<file path="config.mk">
export PLATFORM = ihp-sg13g2
export DESIGN_NAME = branch_resolve_unit
export DESIGN_NICKNAME = d
export VERILOG_FILES = /design/src/rtl/branch_resolve_unit.sv
export SDC_FILE = /design/constraint.sdc
export NUM_CORES = 1
export LEC_CHECK = 0
export BUFFER_PORTS_ARGS = -buffer_cell sg13g2_buf_2
export CAP_MARGIN = 20
export CORE_MARGIN = 25
export CORE_UTILIZATION = 50
export CTS_CLUSTER_DIAMETER = 100
export DETAILED_ROUTE_END_ITERATION = 8
export GPL_TIMING_DRIVEN = 0
export PLACE_DENSITY = 0.75
export SLEW_MARGIN = 40
export SYNTH_ARGS = -nofsm -noshare
export SYNTH_HDL_FRONTEND = slang
export SYNTH_SLANG_ARGS = --single-unit
</file>
<file path="constraint.sdc">
create_clock -name clk -period 3.15 [get_ports clk]
set_input_delay 0.315 -clock clk [delete_from_list [all_inputs] [get_ports clk]]
set_output_delay 0.315 -clock clk [all_outputs]
set_load 0.005 [all_outputs]
</file>
<file path="src/rtl/branch_resolve_unit.sv">
// Branch resolver: keeps the {S,Z,C,V} flag register and evaluates a branch request one cycle after its handshake.
// A taken branch holds the request channel closed and raises flush for FLUSH_CYCLES cycles after the result pulse.
module branch_resolve_unit #(
    parameter int PC_W         = 16,
    parameter int DISP_W       = 12,
    parameter int FLUSH_CYCLES = 2
) (
    input  logic              clk,
    input  logic              rst_n,
    input  logic [3:0]        flag_in,
    input  logic              flag_we,
    input  logic              br_valid,
    output logic              br_ready,
    input  logic [3:0]        br_cond,
    input  logic [PC_W-1:0]   br_pc,
    input  logic [DISP_W-1:0] br_disp,
    output logic              res_valid,
    output logic              res_taken,
    output logic [PC_W-1:0]   res_pc,
    output logic              flush,
    output logic [3:0]        flags
);
    localparam int CNT_W = $clog2(FLUSH_CYCLES + 1);
    localparam logic [CNT_W-1:0] CNT_ONE  = CNT_W'(1);
    localparam logic [CNT_W-1:0] CNT_INIT = CNT_W'(FLUSH_CYCLES);
    localparam logic [PC_W-1:0]  PC_ONE   = PC_W'(1);

    typedef enum logic [1:0] {
        IDLE     = 2'd0,
        RESOLVE  = 2'd1,
        FLUSH_ST = 2'd2
    } state_t;

    state_t           state, state_nxt;
    logic [CNT_W-1:0] cnt, cnt_nxt;
    logic [3:0]       eval_flags;
    logic             cond_true;
    logic             xfer;
    logic [PC_W-1:0]  disp_ext;
    logic [PC_W-1:0]  fall_pc;
    logic [PC_W-1:0]  targ_pc;

    assign br_ready  = (state == IDLE);
    assign res_valid = (state == RESOLVE);
    assign flush     = (state == FLUSH_ST);
    assign xfer      = br_valid & br_ready;

    // A flag write in the same cycle as the handshake is seen by the condition.
    assign eval_flags = flag_we ? flag_in : flags;

    always_comb begin
        cond_true = 1'b0;
        case (br_cond)
            4'b0000: cond_true = eval_flags[2];
            4'b0001: cond_true = ~eval_flags[2];
            4'b0010: cond_true = eval_flags[3] ^ eval_flags[0];
            4'b0011: cond_true = ~(eval_flags[3] ^ eval_flags[0]);
            4'b0100: cond_true = eval_flags[2] | (eval_flags[3] ^ eval_flags[0]);
            4'b0101: cond_true = ~eval_flags[2] & ~(eval_flags[3] ^ eval_flags[0]);
            4'b0110: cond_true = eval_flags[1];
            4'b0111: cond_true = ~eval_flags[1];
            4'b1000: cond_true = eval_flags[3];
            4'b1001: cond_true = ~eval_flags[3];
            4'b1010: cond_true = eval_flags[0];
            4'b1011: cond_true = ~eval_flags[0];
            4'b1110: cond_true = 1'b1;
            default: cond_true = 1'b0;
        endcase
    end

    assign disp_ext = PC_W'($signed(br_disp));
    assign fall_pc  = br_pc + PC_ONE;
    assign targ_pc  = fall_pc + disp_ext;

    always_comb begin
        state_nxt = state;
        cnt_nxt   = cnt;
        case (state)
            IDLE: begin
                if (xfer) state_nxt = RESOLVE;
            end
            RESOLVE: begin
                if (res_taken) begin
                    state_nxt = FLUSH_ST;
                    cnt_nxt   = CNT_INIT;
                end else begin
                    state_nxt = IDLE;
                end
            end
            FLUSH_ST: begin
                cnt_nxt = cnt - CNT_ONE;
                if (cnt == CNT_ONE) state_nxt = IDLE;
            end
            default: state_nxt = IDLE;
        endcase
    end

    always_ff @(posedge clk or negedge rst_n) begin
        if (!rst_n) begin
            state     <= IDLE;
            cnt       <= '0;
            flags     <= 4'b0000;
            res_taken <= 1'b0;
            res_pc    <= '0;
        end else begin
            state <= state_nxt;
            cnt   <= cnt_nxt;
            if (flag_we) flags <= flag_in;
            if (xfer) begin
                res_taken <= cond_true;
                res_pc    <= cond_true ? targ_pc : fall_pc;
            end
        end
    end
endmodule
</file>
<file path="ihp-sg13g2_excerpts/config.mk">
# Some lines of ihp-sg13g2/config.mk
# A value set with ?= is a default, which the design's own settings replace.
export DONT_USE_CELLS += \
sg13g2_lgcp_1 \
sg13g2_sighold \
sg13g2_slgcp_1 \
sg13g2_dfrbp_2
export CORE_MARGIN ?= 17.5
export PLACE_DENSITY ?= 0.65
export MIN_ROUTING_LAYER    ?= Metal2
export MAX_ROUTING_LAYER    ?= Metal5
</file>
<file path="ihp-sg13g2_excerpts/tech.lef">
# Some lines of ihp-sg13g2/lef/sg13g2_tech.lef
LAYER Metal1
  TYPE ROUTING ;
  DIRECTION HORIZONTAL ;
  PITCH 0.42 ;
  WIDTH 0.16 ;
END Metal1
LAYER Metal2
  TYPE ROUTING ;
  DIRECTION VERTICAL ;
  PITCH 0.48 ;
  WIDTH 0.20 ;
END Metal2
LAYER Metal3
  TYPE ROUTING ;
  DIRECTION HORIZONTAL ;
  PITCH 0.42 ;
  WIDTH 0.20 ;
END Metal3
LAYER Metal4
  TYPE ROUTING ;
  DIRECTION VERTICAL ;
  PITCH 0.48 ;
  WIDTH 0.20 ;
END Metal4
LAYER Metal5
  TYPE ROUTING ;
  DIRECTION HORIZONTAL ;
  PITCH 0.42 ;
  WIDTH 0.20 ;
END Metal5
# Some lines of ihp-sg13g2/lef/sg13g2_stdcell.lef
SITE CoreSite
  CLASS CORE ;
  SIZE 0.48 BY 3.78 ;
END CoreSite
</file>
<file path="ihp-sg13g2_excerpts/setRC.tcl">
# Some lines of ihp-sg13g2/setRC.tcl
# kohm/um and pF/um, for estimates until the routed wires are extracted.
set_layer_rc -layer Metal2 -resistance 2.53519E-03 -capacitance 1.69121E-04
set_layer_rc -layer Metal3 -resistance 1.54329E-03 -capacitance 1.82832E-04
set_layer_rc -layer Metal4 -resistance 6.31424E-04 -capacitance 1.66454E-04
set_layer_rc -layer Metal5 -resistance 6.84051E-04 -capacitance 8.57431E-05
set_wire_rc -signal -resistance 2.07259E-03 -capacitance 1.73072E-04
set_wire_rc -clock -resistance 2.48603E-03 -capacitance 1.44812E-04
</file>
<file path="ihp-sg13g2_excerpts/cells.lib">
/* Parts of the Liberty data used for synthesis and timing (excerpt, values as in the source).
   Cells: for some kinds of gate, the type with the most instances after synthesis of the first run.
   Some cells of the worst setup path after layout of the first run are included. Some of that
   path's arcs have their delay table, with only the index points near the path's slews and loads.
   Of an arc's conditions, only those that set its delay on the path are kept. Further tables are
   examples, with their first few index points only. Everything else is left out. */
/* ihp-sg13g2/lib/sg13g2_stdcell_typ_1p20V_25C.lib */
library (sg13g2_stdcell_typ_1p20V_25C) {
  delay_model : table_lookup;
  capacitive_load_unit (1,pf);
  leakage_power_unit : "1pW";
  time_unit : "1ns";
  voltage_unit : "1V";
  nom_temperature : 25;
  nom_voltage : 1.2;
  operating_conditions (sg13g2_stdcell_typ_1p20V_25C) {
    process : 1;
    temperature : 25;
    voltage : 1.2;
  }
  power_lut_template (POWER_7x7ds1) {
    variable_1 : input_transition_time;
    variable_2 : total_output_net_capacitance;
  }
  lu_table_template (TIMING_DELAY_7x7ds1) {
    variable_1 : input_net_transition;
    variable_2 : total_output_net_capacitance;
  }
  power_lut_template (passive_POWER_7x1ds1) {
    variable_1 : input_transition_time;
  }
  cell (sg13g2_a221oi_1) {
    area : 14.5152;
    pin (Y) {
      direction : "output";
      function : "!((A1*A2)+(B1*B2)+C1)";
      timing () {
        related_pin : "B2";
        timing_sense : negative_unate;
        timing_type : combinational;
        when : "(A1 * !A2 * B1 * !C1)";
        cell_rise (TIMING_DELAY_7x7ds1) {
          index_1 ("0.0186, 0.0966, 0.174");
          index_2 ("0.001, 0.0234");
          values ( \
            "0.107336, 0.3069", \
            "0.136267, 0.33759", \
            "0.157489, 0.364341" \
          );
        }
      }
    }
    pin (A1) {
      direction : "input";
      capacitance : 0.00296655;
    }
    pin (A2) {
      direction : "input";
      capacitance : 0.00300247;
    }
    pin (B1) {
      direction : "input";
      capacitance : 0.00292453;
    }
    pin (B2) {
      direction : "input";
      capacitance : 0.00302059;
    }
    pin (C1) {
      direction : "input";
      capacitance : 0.0028559;
    }
  }
  cell (sg13g2_buf_1) {
    area : 7.2576;
    pin (X) {
      direction : "output";
      function : "A";
      timing () {
        related_pin : "A";
        timing_sense : positive_unate;
        timing_type : combinational;
        cell_rise (TIMING_DELAY_7x7ds1) {
          index_1 ("0.0186, 0.0966, 0.174");
          index_2 ("0.001, 0.0234, 0.039, 0.0648");
          values ( \
            "0.0497009, 0.115315, 0.158891, 0.230819", \
            "0.0829743, 0.149228, 0.192875, 0.26469", \
            "0.103788, 0.170779, 0.214343, 0.286279" \
          );
        }
      }
    }
    pin (A) {
      direction : "input";
      capacitance : 0.00226339;
    }
  }
  cell (sg13g2_dfrbpq_1) {
    area : 48.9888;
    cell_leakage_power : 510.516;
    pin (Q) {
      direction : "output";
      function : "IQ";
    }
    pin (CLK) {
      direction : "input";
      capacitance : 0.00276968;
      internal_power () {
        rise_power (passive_POWER_7x1ds1) {
          index_1 ("0.0186, 0.0966, 0.174");
          values ( \
            "0.0110468, 0.0106605, 0.0106869" \
          );
        }
      }
    }
    pin (D) {
      direction : "input";
      capacitance : 0.00141962;
    }
    pin (RESET_B) {
      direction : "input";
      capacitance : 0.00508666;
    }
    ff (IQ,IQN) {
      clear : "RESET_B'";
      clocked_on : "CLK";
      next_state : "D";
    }
  }
  cell (sg13g2_mux2_2) {
    area : 19.9584;
    pin (X) {
      direction : "output";
      function : "(!S*A0)+(S*A1)";
      timing () {
        related_pin : "S";
        timing_sense : negative_unate;
        timing_type : combinational;
        when : "(A0 * !A1)";
        cell_fall (TIMING_DELAY_7x7ds1) {
          index_1 ("0.174, 0.3294, 0.6408, 1.263");
          index_2 ("0.001, 0.0468");
          values ( \
            "0.214624, 0.293276", \
            "0.245266, 0.323874", \
            "0.28999, 0.36845", \
            "0.352524, 0.431608" \
          );
        }
      }
    }
    pin (A0) {
      direction : "input";
      capacitance : 0.00277208;
    }
    pin (A1) {
      direction : "input";
      capacitance : 0.00287527;
    }
    pin (S) {
      direction : "input";
      capacitance : 0.00504218;
    }
  }
  cell (sg13g2_nand2_1) {
    area : 7.2576;
    cell_leakage_power : 81.2456;
    pin (Y) {
      direction : "output";
      function : "!(A*B)";
    }
    pin (A) {
      direction : "input";
      capacitance : 0.00288593;
    }
    pin (B) {
      direction : "input";
      capacitance : 0.00297812;
    }
  }
  cell (sg13g2_nor2_1) {
    area : 7.2576;
    cell_leakage_power : 82.9235;
    pin (Y) {
      direction : "output";
      function : "!(A+B)";
    }
    pin (A) {
      direction : "input";
      capacitance : 0.00304068;
    }
    pin (B) {
      direction : "input";
      capacitance : 0.00291906;
    }
  }
  cell (sg13g2_nor3_1) {
    area : 9.072;
    pin (Y) {
      direction : "output";
      function : "!(A+B+C)";
      timing () {
        related_pin : "B";
        timing_sense : negative_unate;
        timing_type : combinational;
        cell_rise (TIMING_DELAY_7x7ds1) {
          index_1 ("0.3294, 0.6408");
          index_2 ("0.001, 0.0234, 0.039");
          values ( \
            "0.133441, 0.375226, 0.51581", \
            "0.161297, 0.45986, 0.614888" \
          );
        }
      }
    }
    pin (A) {
      direction : "input";
      capacitance : 0.00301098;
    }
    pin (B) {
      direction : "input";
      capacitance : 0.00302226;
    }
    pin (C) {
      direction : "input";
      capacitance : 0.00289876;
    }
  }
  cell (sg13g2_o21ai_1) {
    area : 9.072;
    cell_leakage_power : 126.64;
    pin (Y) {
      direction : "output";
      function : "!((A1+A2)*B1)";
      timing () {
        related_pin : "A1";
        timing_sense : negative_unate;
        timing_type : combinational;
        cell_rise (TIMING_DELAY_7x7ds1) {
          index_1 ("0.0186, 0.0966, 0.174");
          index_2 ("0.001, 0.0234, 0.039");
          values ( \
            "0.0668415, 0.223627, 0.330984", \
            "0.0953483, 0.256032, 0.363672", \
            "0.113884, 0.283765, 0.391799" \
          );
        }
      }
      internal_power () {
        related_pin : "B1";
        rise_power (POWER_7x7ds1) {
          index_1 ("0.0186, 0.0966, 0.174");
          index_2 ("0.001, 0.0234, 0.039");
          values ( \
            "0.00172614, 0.00224959, 0.00224182", \
            "0.00156982, 0.00200902, 0.00204874", \
            "0.00172095, 0.00186158, 0.00200056" \
          );
        }
      }
    }
    pin (A1) {
      direction : "input";
      capacitance : 0.00337155;
    }
    pin (A2) {
      direction : "input";
      capacitance : 0.0033406;
    }
    pin (B1) {
      direction : "input";
      capacitance : 0.00320963;
    }
  }
  cell (sg13g2_or3_2) {
    area : 14.5152;
    pin (X) {
      direction : "output";
      function : "(A+B+C)";
      timing () {
        related_pin : "A";
        timing_sense : positive_unate;
        timing_type : combinational;
        cell_fall (TIMING_DELAY_7x7ds1) {
          index_1 ("0.0186, 0.0966, 0.174");
          index_2 ("0.001, 0.0468");
          values ( \
            "0.167108, 0.257825", \
            "0.194383, 0.285691", \
            "0.214708, 0.30635" \
          );
        }
      }
    }
    pin (A) {
      direction : "input";
      capacitance : 0.00258569;
    }
    pin (B) {
      direction : "input";
      capacitance : 0.00252154;
    }
    pin (C) {
      direction : "input";
      capacitance : 0.00239671;
    }
  }
  cell (sg13g2_xnor2_1) {
    area : 14.5152;
    cell_leakage_power : 194.767;
    pin (Y) {
      direction : "output";
      function : "!(A^B)";
    }
    pin (A) {
      direction : "input";
      capacitance : 0.00562179;
    }
    pin (B) {
      direction : "input";
      capacitance : 0.00508831;
    }
  }
  cell (sg13g2_xor2_1) {
    area : 14.5152;
    pin (X) {
      direction : "output";
      function : "(A^B)";
      timing () {
        related_pin : "B";
        timing_sense : positive_unate;
        timing_type : combinational;
        when : "!A";
        cell_rise (TIMING_DELAY_7x7ds1) {
          index_1 ("0.0186, 0.0966, 0.174");
          index_2 ("0.001, 0.0234");
          values ( \
            "0.0748588, 0.203347", \
            "0.106176, 0.236836", \
            "0.127468, 0.258204" \
          );
        }
      }
    }
    pin (A) {
      direction : "input";
      capacitance : 0.00574527;
    }
    pin (B) {
      direction : "input";
      capacitance : 0.00513561;
    }
  }
}
</file>
## The excerpt's cells in the synthesized netlist of the first run

Cells by type:

| library cell | count | total area (µm²) |
|---|---|---|
| o21ai_1 | 41 | 372.0 |
| nand2_1 | 39 | 283.0 |
| dfrbpq_1 | 25 | 1,224.7 |
| nor2_1 | 25 | 181.4 |
| xnor2_1 | 24 | 348.4 |
| xor2_1 | 9 | 130.6 |
| nor3_1 | 9 | 81.6 |
| a221oi_1 | 8 | 116.1 |
| buf_1 | 5 | 36.3 |
| mux2_2 | 1 | 20.0 |
| or3_2 | 1 | 14.5 |
| other types (23) | 125 | 1,295.2 |
| total | 312 | 4,103.9 |

## Worst setup path after layout of the first run, arc by arc

With extracted wires. A load is pins plus wire; the timer also models wire resistance, so a delay can differ from the table's value at that load.

| launch | value |
|---|---|
| path type | input to register |
| input arrival | 0.3150 ns |

Arcs:

| library cell | arc | edges | wire delay to the input (ns) | input slew (ns) | load capacitance (pF) | arc delay (ns) | output arrival (ns) |
|---|---|---|---|---|---|---|---|
| buf_8 | A to X | rise to rise | 0.0001 | 0.0002 | 0.0112 | 0.0509 | 0.3660 |
| buf_1 | A to X | rise to rise | 0.0000 | 0.0182 | 0.0326 | 0.1405 | 0.5066 |
| nand4_1 | B to Y | rise to fall | 0.0003 | 0.1382 | 0.0299 | 0.3483 | 0.8553 |
| nor3_1 | B to Y | fall to rise | 0.0005 | 0.3492 | 0.0280 | 0.4221 | 1.2779 |
| mux2_2 | S to X | rise to fall | 0.0005 | 0.3919 | 0.0046 | 0.2605 | 1.5388 |
| a21oi_1 | A2 to Y | fall to rise | 0.0000 | 0.0414 | 0.0134 | 0.1370 | 1.6759 |
| a221oi_1 | B2 to Y | rise to fall | 0.0000 | 0.1336 | 0.0116 | 0.1408 | 1.8168 |
| o21ai_1 | A1 to Y | fall to rise | 0.0002 | 0.1157 | 0.0209 | 0.2447 | 2.0616 |
| a21oi_2 | A2 to Y | rise to fall | 0.0003 | 0.2377 | 0.0186 | 0.1475 | 2.2094 |
| or3_2 | A to X | fall to fall | 0.0003 | 0.0938 | 0.0223 | 0.2356 | 2.4453 |
| a221oi_1 | B2 to Y | fall to rise | 0.0005 | 0.0705 | 0.0065 | 0.1759 | 2.6217 |
| xor2_1 | B to X | rise to rise | 0.0001 | 0.1480 | 0.0043 | 0.1398 | 2.7615 |
| o21ai_1 | A2 to Y | rise to fall | 0.0000 | 0.0658 | 0.0017 | 0.0564 | 2.8179 |

| at the end point | value |
|---|---|
| arrival | 2.8179 ns |
| required time | 3.2224 ns |
| slack | 0.4045 ns |

==> results of run 1 <==
## kinds of logic after synthesis
kind of cell              count (synthesis)
muxes                                    10
xor gates and xnor gates                 33
and+or+nand+nor                         133
buffers and inverters                    28
DFF                                      25
AOI/OAI and AO/OA                        83
## worst max-delay path, cell delays in order
cell and delay, ns:
buf_8 0.05, buf_1 0.14, nand4_1 0.35, nor3_1 0.42, mux2_2 0.26, a21oi_1 0.14, a221oi_1 0.14, o21ai_1 0.24
a21oi_2 0.15, or3_2 0.24, a221oi_1 0.18, xor2_1 0.14, o21ai_1 0.06
## metrics by stage
stage / hold WS, ns / utilization / worst slack (ns) / total power, mW
after CTS: 0.2881 / 0.6213 / 0.4268 / 1.213
after detailed placement: 0.2752 / 0.6099 / 0.2153 / 1.080
final: 0.2882 / 0.6213 / 0.4045 / 1.203
after floorplan: 0.2699 / - / 0.8052 / 0.8741
after global placement: 0.2720 / 0.5968 / 0.3853 / 1.057
after global routing: 0.3069 / 0.6213 / 0.2021 / 1.287
## state kept, by name, summed over array words and instances, names as in the netlist
register	cells
state	2
res_taken	1
flags	4
cnt	2
res_pc	16
## metal layers
| layer | GRT usage | share of wire | wire (um) |
|---|---|---|---|
| Metal2 | 0.1693 | 0.52 | 4929 |
| Metal3 | 0.1015 | 0.44 | 4159 |
| Metal4 | 0 | 0.032 | 300 |
| Metal5 | 0 | 0 | 0 |
## power breakdown
part	switching [mW]	internal, mW	total [mW]
registers	0.0574	0.605	0.663
clock network	0.0723	0.0616	0.134
logic	0.213	0.194	0.407
## cells in the mapped netlist
cell	count	area, um^2
or3_1	1	12.70
nand2b_1	4	36.29
and3_1	5	63.50
buf_8	1	23.59
dfrbpq_1	25	1225
a22oi_1	7	75.94
o21ai_1	41	372.0
or2_1	1	9.072
nor4_1	10	108.9
a21oi_2	1	14.52
and2_1	4	36.29
a21o_1	5	63.50
xnor2_1	24	348.4
nand3b_1	1	12.70
inv_2	1	7.258
inv_1	17	92.53
mux2_2	1	19.96
a21oi_1	21	190.5
xor2_1	9	130.6
nor4_2	1	21.77
buf_1	5	36.29
mux2_1	9	163.3
nor3_1	9	81.65
nand3_1	12	108.9
nor2_2	1	10.89
nor2_1	25	181.4
and4_1	3	43.55
nand4_1	7	76.20
buf_2	4	36.29
nor2b_1	8	72.58
or4_1	1	14.52
a221oi_1	8	116.1
or3_2	1	14.52
nand2_1	39	283.0
## how the worst max path moves through the flow
stage                         from                endpoint  cells past startpoint
final                     br_pc[0]  res_pc[12]$_DFFE_PN0P_                     13
after global routing      br_pc[0]  res_pc[12]$_DFFE_PN0P_                     13
after CTS                 br_pc[0]  res_pc[12]$_DFFE_PN0P_                     13
after detailed placement  br_pc[0]  res_pc[15]$_DFFE_PN0P_                     13
after global placement    br_pc[2]  res_pc[15]$_DFFE_PN0P_                     12
after floorplan           br_pc[0]  res_pc[15]$_DFFE_PN0P_                     12
## area by class of cell
cell class,count,share of cell area
clock inverters,3,0.003368
inverters,18,0.02058
clock buffers,5,0.01497
flip-flops and latches,25,0.2526
multi-input cells,259,0.5535
repair buffers,75,0.1351
plain buffers,10,0.01984
==> results.json, run 1 <==
{
  "start_util": 0.5259,
  "synth_mux_area_frac": 0.04465,
  "fin_crit_sh": 0.8716,
  "cts_root_buffer": "buf_4",
  "grt_pass1_wl_mm": 15.06,
  "cts-hold-fix-buffers": 0,
  "die_area_um2": 19770,
  "powerDensity_nw_per_um2": 248.2,
  "drc": 0,
  "critPathKind": "in2reg",
  "core_area_um2": 7804,
  "final_cell_mix": "buf_2, o21ai_1, nand2_1",
  "ys_seq_area_frac": 0.2984,
  "period_needed_ns": 2.746,
  "area_growth_pct": 18.13,
  "drv_fanout": 0,
  "setup-tns-final_ns": 0,
  "io_buffers": 61,
  "drt_iter0_markers": 224,
  "n_fill_cell": 433,
  "netlist_area_um2": 4104,
  "drive_gt1_frac": 0.1949,
  "min_path_cells": 2,
  "cts_buffers": 5,
  "relSlewSlack": 0.8437,
  "reg2reg_from": "flags[0]$_DFF_PN0_",
  "endpoint_kind": "register",
  "wire_per_inst_um": 23.77,
  "tightest_slew_ns": 0.3919,
  "htree_levels": 2,
  "final_area_um2": 4848,
  "clk_latency_ns": 0.20,
  "multi_input_area_um2": 2684,
  "yosys_warnings": 1,
  "via_count": 2410,
  "synth_nets": 352,
  "peakVddDrop_uv": 4679,
  "routed_wl_mm": 9.389,
  "clk_pin_slew_worst_paths_ns": 0.05,
  "cts.path.max_buffers": 2,
  "io_pins": 64,
  "synthXorXnorAreaFrac": 0.1167,
  "die_h_um": 140.6,
  "status": "finished clean",
  "synth_comb_area_leader": "simple AND/OR/NAND/NOR gates",
  "finalClockSkew_ns": 0.008791,
  "slew_violations": 0,
  "tap_cells": 0,
  "gp_congestion": 0.5405,
  "r2r_end": "res_pc[9]$_DFFE_PN0P_",
  "rsz0062_at_grt": "no",
  "overflow": 0,
  "ff2ff_setup_slack_ns": 1.00,
  "dieWidth_um": 140.6,
  "ys_ff_latch": 25,
  "drv_cap": 0,
  "leakagePower_nw": 208.5,
  "synth_compound_area_frac": 0.2029,
  "cts_resized": 0,
  "startpoint_type": "input pin",
  "grt_max_degree": 9,
  "synth_cell_types": 34,
  "crit_arrival_ns": 2.82,
  "antenna_found_initial": 0,
  "cts_tree": "built",
  "rows": 23,
  "place_inst": 387,
  "diodes": 0,
  "cts_setup_buffers": 0,
  "setup_violations": 0,
  "syn_area_per_cell_um2": 13.15,
  "placed_area_um2": 4759,
  "fin_cells": 395,
  "antenna_left": 0,
  "cp_data_required_time_ns": 3.22,
  "final_common_cell": "buf_2",
  "grt_pass1_vias": 2458,
  "dr.pass1.iters": 4,
  "clkSinkCount": 25,
  "min_from": "res_pc[1]$_DFFE_PN0P_",
  "syn-instance-count": 312,
  "ff2ff_path_depth": 13,
  "hold_end": "res_pc[1]$_DFFE_PN0P_",
  "hold_class": "reg2reg",
  "register_area_um2": 1225,
  "hold_viol": 0,
  "via_per_inst": 6.101,
  "dpl.hpwl_mm": 7.776,
  "grt_use_total": 0.06570,
  "final_nets": 434,
  "cp_max_fo": 8,
  "synthSimpleGateAreaFrac": 0.2896,
  "fmax_mhz": 364.2
}
Note: power is estimated with default switching activity, not from simulation.
==> run 2, diff against run 1 <==
CTS_BUF_LIST = sg13g2_buf_16   (was unset)
==> run 2 against run 1 <==
- clock-buffer cell count unchanged
- highest routed layer unchanged
- die area unchanged
- critical endpoint unchanged
- final area up 3.2%
- utilization up 2.0 points
- flip-flop and latch count unchanged
==> results.json, run 2 (synthesis results as in run 1) <==
{
  "grt_max_degree": 9,
  "fin_crit_sh": 0.8845,
  "grt_pass1_wl_mm": 15.34,
  "final_nets": 434,
  "hold_class": "reg2reg",
  "leakagePower_nw": 202.2,
  "cts_tree": "built",
  "dr.pass1.iters": 4,
  "min_from": "res_pc[9]$_DFFE_PN0P_",
  "startpoint_type": "input pin",
  "powerDensity_nw_per_um2": 281.0,
  "routed_wl_mm": 9.605,
  "area_growth_pct": 21.88,
  "holdWs_ns": 0.2801,
  "antenna_left": 0,
  "drt_iter0_markers": 183,
  "via_per_inst": 6.094,
  "htree_levels": 2,
  "setup_violations": 0,
  "drv_fanout": 0,
  "start_util": 0.5259,
  "via_count": 2407,
  "tightest_slew_ns": 0.3600,
  "rows": 23,
  "dpl.hpwl_mm": 7.776,
  "biggestRegsByFlops": "res_pc x16, flags x4",
  "regMostFlops": "res_pc",
  "grt_pass1_vias": 2496,
  "path_cells": "buf_8, buf_1, nand4_1, nor3_1, mux2_2, a21oi_1, a221oi_1, o21ai_1, a21oi_2, or3_2, a221oi_1, xor2_1, o21ai_1",
  "die_area_um2": 19770,
  "rsz0062_at_grt": "no",
  "gp_congestion": 0.5405,
  "io_buffers": 61,
  "core_area_um2": 7804,
  "drc": 0,
  "clk_latency_ns": 0.13,
  "endpoint_kind": "register",
  "hold_viol": 0,
  "largest_reg_flops": 16,
  "cts_root_buffer": "buf_16",
  "grt_use_total": 0.06703,
  "dieWidth_um": 140.6,
  "peakVddDrop_uv": 4552,
  "clk_pin_slew_worst_paths_ns": 0.02,
  "overflow": 0,
  "crit_arrival_ns": 2.79,
  "tap_cells": 0,
  "cts-hold-fix-buffers": 0,
  "final_common_cell": "buf_2",
  "period_needed_ns": 2.786,
  "critical-path-top-delay-family": "simple AND/OR/NAND/NOR gates",
  "io_pins": 64,
  "drv_cap": 0,
  "setup-tns-final_ns": 0,
  "diodes": 0,
  "fin_cells": 395,
  "cp_max_fo": 8,
  "cts_buffers": 5,
  "critPathLaunch": "br_pc[0]",
  "cp_data_required_time_ns": 3.16,
  "crit_path_top_delay_cell": "nor3_1",
  "cts_resized": 0,
  "final_cell_mix": "buf_2, o21ai_1, nand2_1",
  "die_h_um": 140.6,
  "fmax_mhz": 358.9,
  "slew_violations": 0,
  "reg2reg_from": "flags[0]$_DFF_PN0_",
  "critPathKind": "in2reg",
  "drive_gt1_frac": 0.1949,
  "cpPeakStageDelay_ns": 0.40,
  "relSlewSlack": 0.8564,
  "cts.path.max_buffers": 2,
  "clkSinkCount": 25,
  "cts_setup_buffers": 0,
  "place_inst": 387,
  "n_fill_cell": 426,
  "wire_per_inst_um": 24.32,
  "finalClockSkew_ns": 0.001605,
  "status": "finished clean",
  "antenna_found_initial": 0,
  "worst-path-buf-inv": 2
}
## run 2: through the flow
stage               setup slack [ns]  utilization  total power, mW  area (um^2)
finish                        0.3639       0.6410            1.406         5002
global placement              0.3853       0.5968            1.057         4658
CTS                           0.3605       0.6410            1.420         5002
floorplan                     0.8052            -           0.8741         4104
detailed placement            0.2153       0.6099            1.080         4759
global route                  0.1290       0.6410            1.491         5002
## run 2: final timing paths
| path | end | slack, ns | cells past startpoint |
|---|---|---|---|
| setup / recovery | res_pc[12]$_DFFE_PN0P_ | 0.36 | 13 |
| hold / removal | res_pc[9]$_DFFE_PN0P_ | 0.28 | 2 |
| setup reg to reg | res_pc[9]$_DFFE_PN0P_ | 1.01 | 13 |
| hold reg to reg | res_pc[9]$_DFFE_PN0P_ | 0.28 | 2 |
| max in group asynchronous | res_pc[12]$_DFFE_PN0P_ | 2.10 | 4 |
| min in group asynchronous | res_taken$_DFFE_PN0P_ | 0.49 | 2 |
## run 2: worst register-to-register path, delay by kind of cell (launching register included)
kind                   cells  stage delay, ns
buffers and inverters      4            0.62
AND/OR/NAND/NOR            1            0.13
XOR/XNOR                   3            0.39
AO/OA/AOI/OAI              2            0.28
multiplexers               3            0.42
flip-flops                 1            0.17
## run 2: layer usage
| metal | vias to the layer above | track usage | wire length, um |
|---|---|---|---|
| Metal5 | - | 0 | 0 |
| Metal4 | 0 | 0.001883 | 406 |
| Metal3 | 59 | 0.1011 | 4153 |
| Metal2 | 1054 | 0.1740 | 5044 |
| Metal1 | 1294 | - | - |
## run 2: cell type report
class	instances	area (um^2)	area share
multi-input combinational	259	2684	0.5365
sequential	25	1225	0.2448
timing repair buffer	75	655.0	0.1309
clock buffer	5	226.8	0.04534
inverter	18	99.79	0.01995
buffer	10	96.16	0.01922
clock inverter	3	16.33	0.003264
## run 2: power by group
part	internal (mW)	switching, mW	total [mW]
Sequential	0.608	0.0575	0.666
Combinational	0.194	0.215	0.409
Clock	0.234	0.0970	0.331
==> run 3, diff against run 2 <==
CTS_BUF_LIST = unset   (was sg13g2_buf_16)
CTS_CLUSTER_SIZE = 8   (was unset)
clock period = 2.9 ns   (was 3.15 ns; I/O delays follow)
==> run 3 against run 2 <==
- power down 7.0%
- global-route usage down 0.13 points
- sequential power up 8.1%
- clock power down 56%
- die area unchanged
- wire length down 2.2%
- largest cell class unchanged
==> results.json, run 3 (synthesis results as in run 1) <==
{
  "endpoint_kind": "register",
  "reg2reg_from": "flags[0]$_DFF_PN0_",
  "final_nets": 434,
  "grt_use_total": 0.06570,
  "via_per_inst": 6.129,
  "holdWs_ns": 0.2882,
  "io_buffers": 61,
  "power_mw": 1.307,
  "drt_iter0_markers": 209,
  "min_from": "res_pc[1]$_DFFE_PN0P_",
  "tap_cells": 0,
  "finalClockSkew_ns": 0.008789,
  "antenna_left": 0,
  "fmax_mhz": 390.1,
  "rows": 23,
  "grt_pass1_vias": 2458,
  "fin_crit_sh": 0.8838,
  "grt_max_degree": 9,
  "critical-path-top-delay-family": "compound AO/OA/AOI/OAI gates",
  "dpl.hpwl_mm": 7.776,
  "crit_path_top_delay_cell": "nand4_1",
  "cts_buffers": 5,
  "rsz0062_at_grt": "no",
  "antenna_found_initial": 0,
  "crit_arrival_ns": 2.64,
  "peakVddDrop_uv": 5086,
  "ff2ff_setup_slack_ns": 0.75,
  "biggestRegsByFlops": "res_pc x16, flags x4",
  "diodes": 0,
  "status": "finished clean",
  "final_cell_mix": "buf_2, o21ai_1, nand2_1",
  "route.metal4.wl_um": 275,
  "area_growth_pct": 18.30,
  "path_cells": "buf_8, buf_1, nand4_1, nor3_2, mux2_2, a21oi_1, a221oi_1, o21ai_1, a21oi_2, or3_2, a221oi_1, xor2_1, o21ai_1",
  "relSlewSlack": 0.8513,
  "critPathKind": "in2reg",
  "clk_latency_ns": 0.20,
  "start_util": 0.5259,
  "final_common_cell": "buf_2",
  "drc": 0,
  "r2r_end": "res_pc[9]$_DFFE_PN0P_",
  "hold_class": "reg2reg",
  "drv_cap": 0,
  "clkSinkCount": 25,
  "ff2ff_path_depth": 13,
  "cp_max_fo": 8,
  "topRoutingLayerUsed": "Metal4",
  "tightest_slew_ns": 0.3728,
  "leakagePower_nw": 207.8,
  "cts.path.max_buffers": 2,
  "overflow": 0,
  "wl_metal2_mm": 4.950,
  "dieWidth_um": 140.6,
  "largest_reg_flops": 16,
  "regMostFlops": "res_pc",
  "core_area_um2": 7804,
  "cpPeakStageDelay_ns": 0.37,
  "period_needed_ns": 2.563,
  "grt_pass1_wl_mm": 15.06,
  "startpoint_type": "input pin",
  "cts_root_buffer": "buf_4",
  "wl_metal3_mm": 4.163,
  "slew_violations": 0,
  "htree_levels": 2,
  "io_pins": 64,
  "setup_violations": 0,
  "hold_viol": 0,
  "wire_per_inst_um": 23.77,
  "drive_gt1_frac": 0.1975,
  "via_count": 2421,
  "cp_data_required_time_ns": 2.97,
  "routed_wl_mm": 9.389,
  "min_path_cells": 2,
  "powerDensity_nw_per_um2": 269.3,
  "dr.pass1.iters": 4,
  "drv_fanout": 0,
  "hold_end": "res_pc[1]$_DFFE_PN0P_",
  "die_area_um2": 19770,
  "worst-path-buf-inv": 2,
  "cts_tree": "built",
  "gp_congestion": 0.5405,
  "clk_pin_slew_worst_paths_ns": 0.05,
  "die_h_um": 140.6
}
-- run 3: cell types whose count changed in the layout (fill, tap and decap cells not counted) --
| cell | delta |
|---|---|
| nor3_1 | -1 |
| nor3_2 | +1 |
| buf_16 | -5 |
| buf_4 | +5 |
-- run 3: power by group --
part	internal, mW	switching, mW
Sequential	0.657	0.0624
Clock	0.0670	0.0785
Combinational	0.211	0.231
-- run 3: per-stage QoR --
step / std cells / utilization / setup WS, ns / TNS (ns) / instance area [um^2]
final: 395 / 0.6222 / 0.3369 / 0 / 4855
after global routing: 395 / 0.6222 / 0.1364 / 0 / 4855
after CTS: 395 / 0.6213 / 0.2018 / 0 / 4848
after detailed placement: 387 / 0.6099 / -0.009719 / -0.01321 / 4759
after global placement: 373 / 0.5968 / 0.1603 / 0 / 4658
after floorplan: 312 / - / 0.5802 / 0 / 4104
-- run 3: repair_timing --
action                     in CTS  in global routing
setup endpoints to repair       0                  2
resized for setup               0                  1
setup buffers                   0                  0
hold buffers                    0                  0
-- run 3: worst min-delay path, cell delays in order (launching register included) --
cell and delay (ns):
dfrbpq_1 0.19, nand2_1 0.04, o21ai_1 0.04
-- run 3: final cells by class --
cell class	count	area, um^2
Sequential cell	25	1225
Multi-Input combinational cell	259	2691
Buffer	10	96.16
Clock buffer	5	72.58
Timing Repair Buffer	75	655.0
Inverter	18	99.79
Clock inverter	3	16.33
Fill cell	434	2948
-- run 3: worst max path at each step --
| stage | from | depth (start not counted) | endpoint | slack, ns |
|---|---|---|---|---|
| after global routing | br_pc[0] | 13 | res_pc[12]$_DFFE_PN0P_ | 0.14 |
| after global placement | br_pc[2] | 12 | res_pc[15]$_DFFE_PN0P_ | 0.16 |
| after detailed placement | br_pc[0] | 13 | res_pc[15]$_DFFE_PN0P_ | -0.01 |
| final | br_pc[0] | 13 | res_pc[12]$_DFFE_PN0P_ | 0.34 |
| after CTS | br_pc[0] | 13 | res_pc[12]$_DFFE_PN0P_ | 0.20 |
| after floorplan | br_pc[0] | 12 | res_pc[15]$_DFFE_PN0P_ | 0.58 |
-- run 3: routing by layer --
layer / global-route usage / vias to the layer above
Metal5: 0 / -
Metal4: 0 / 0
Metal3: 0.1015 / 54
Metal2: 0.1693 / 1075
Metal1: - / 1292
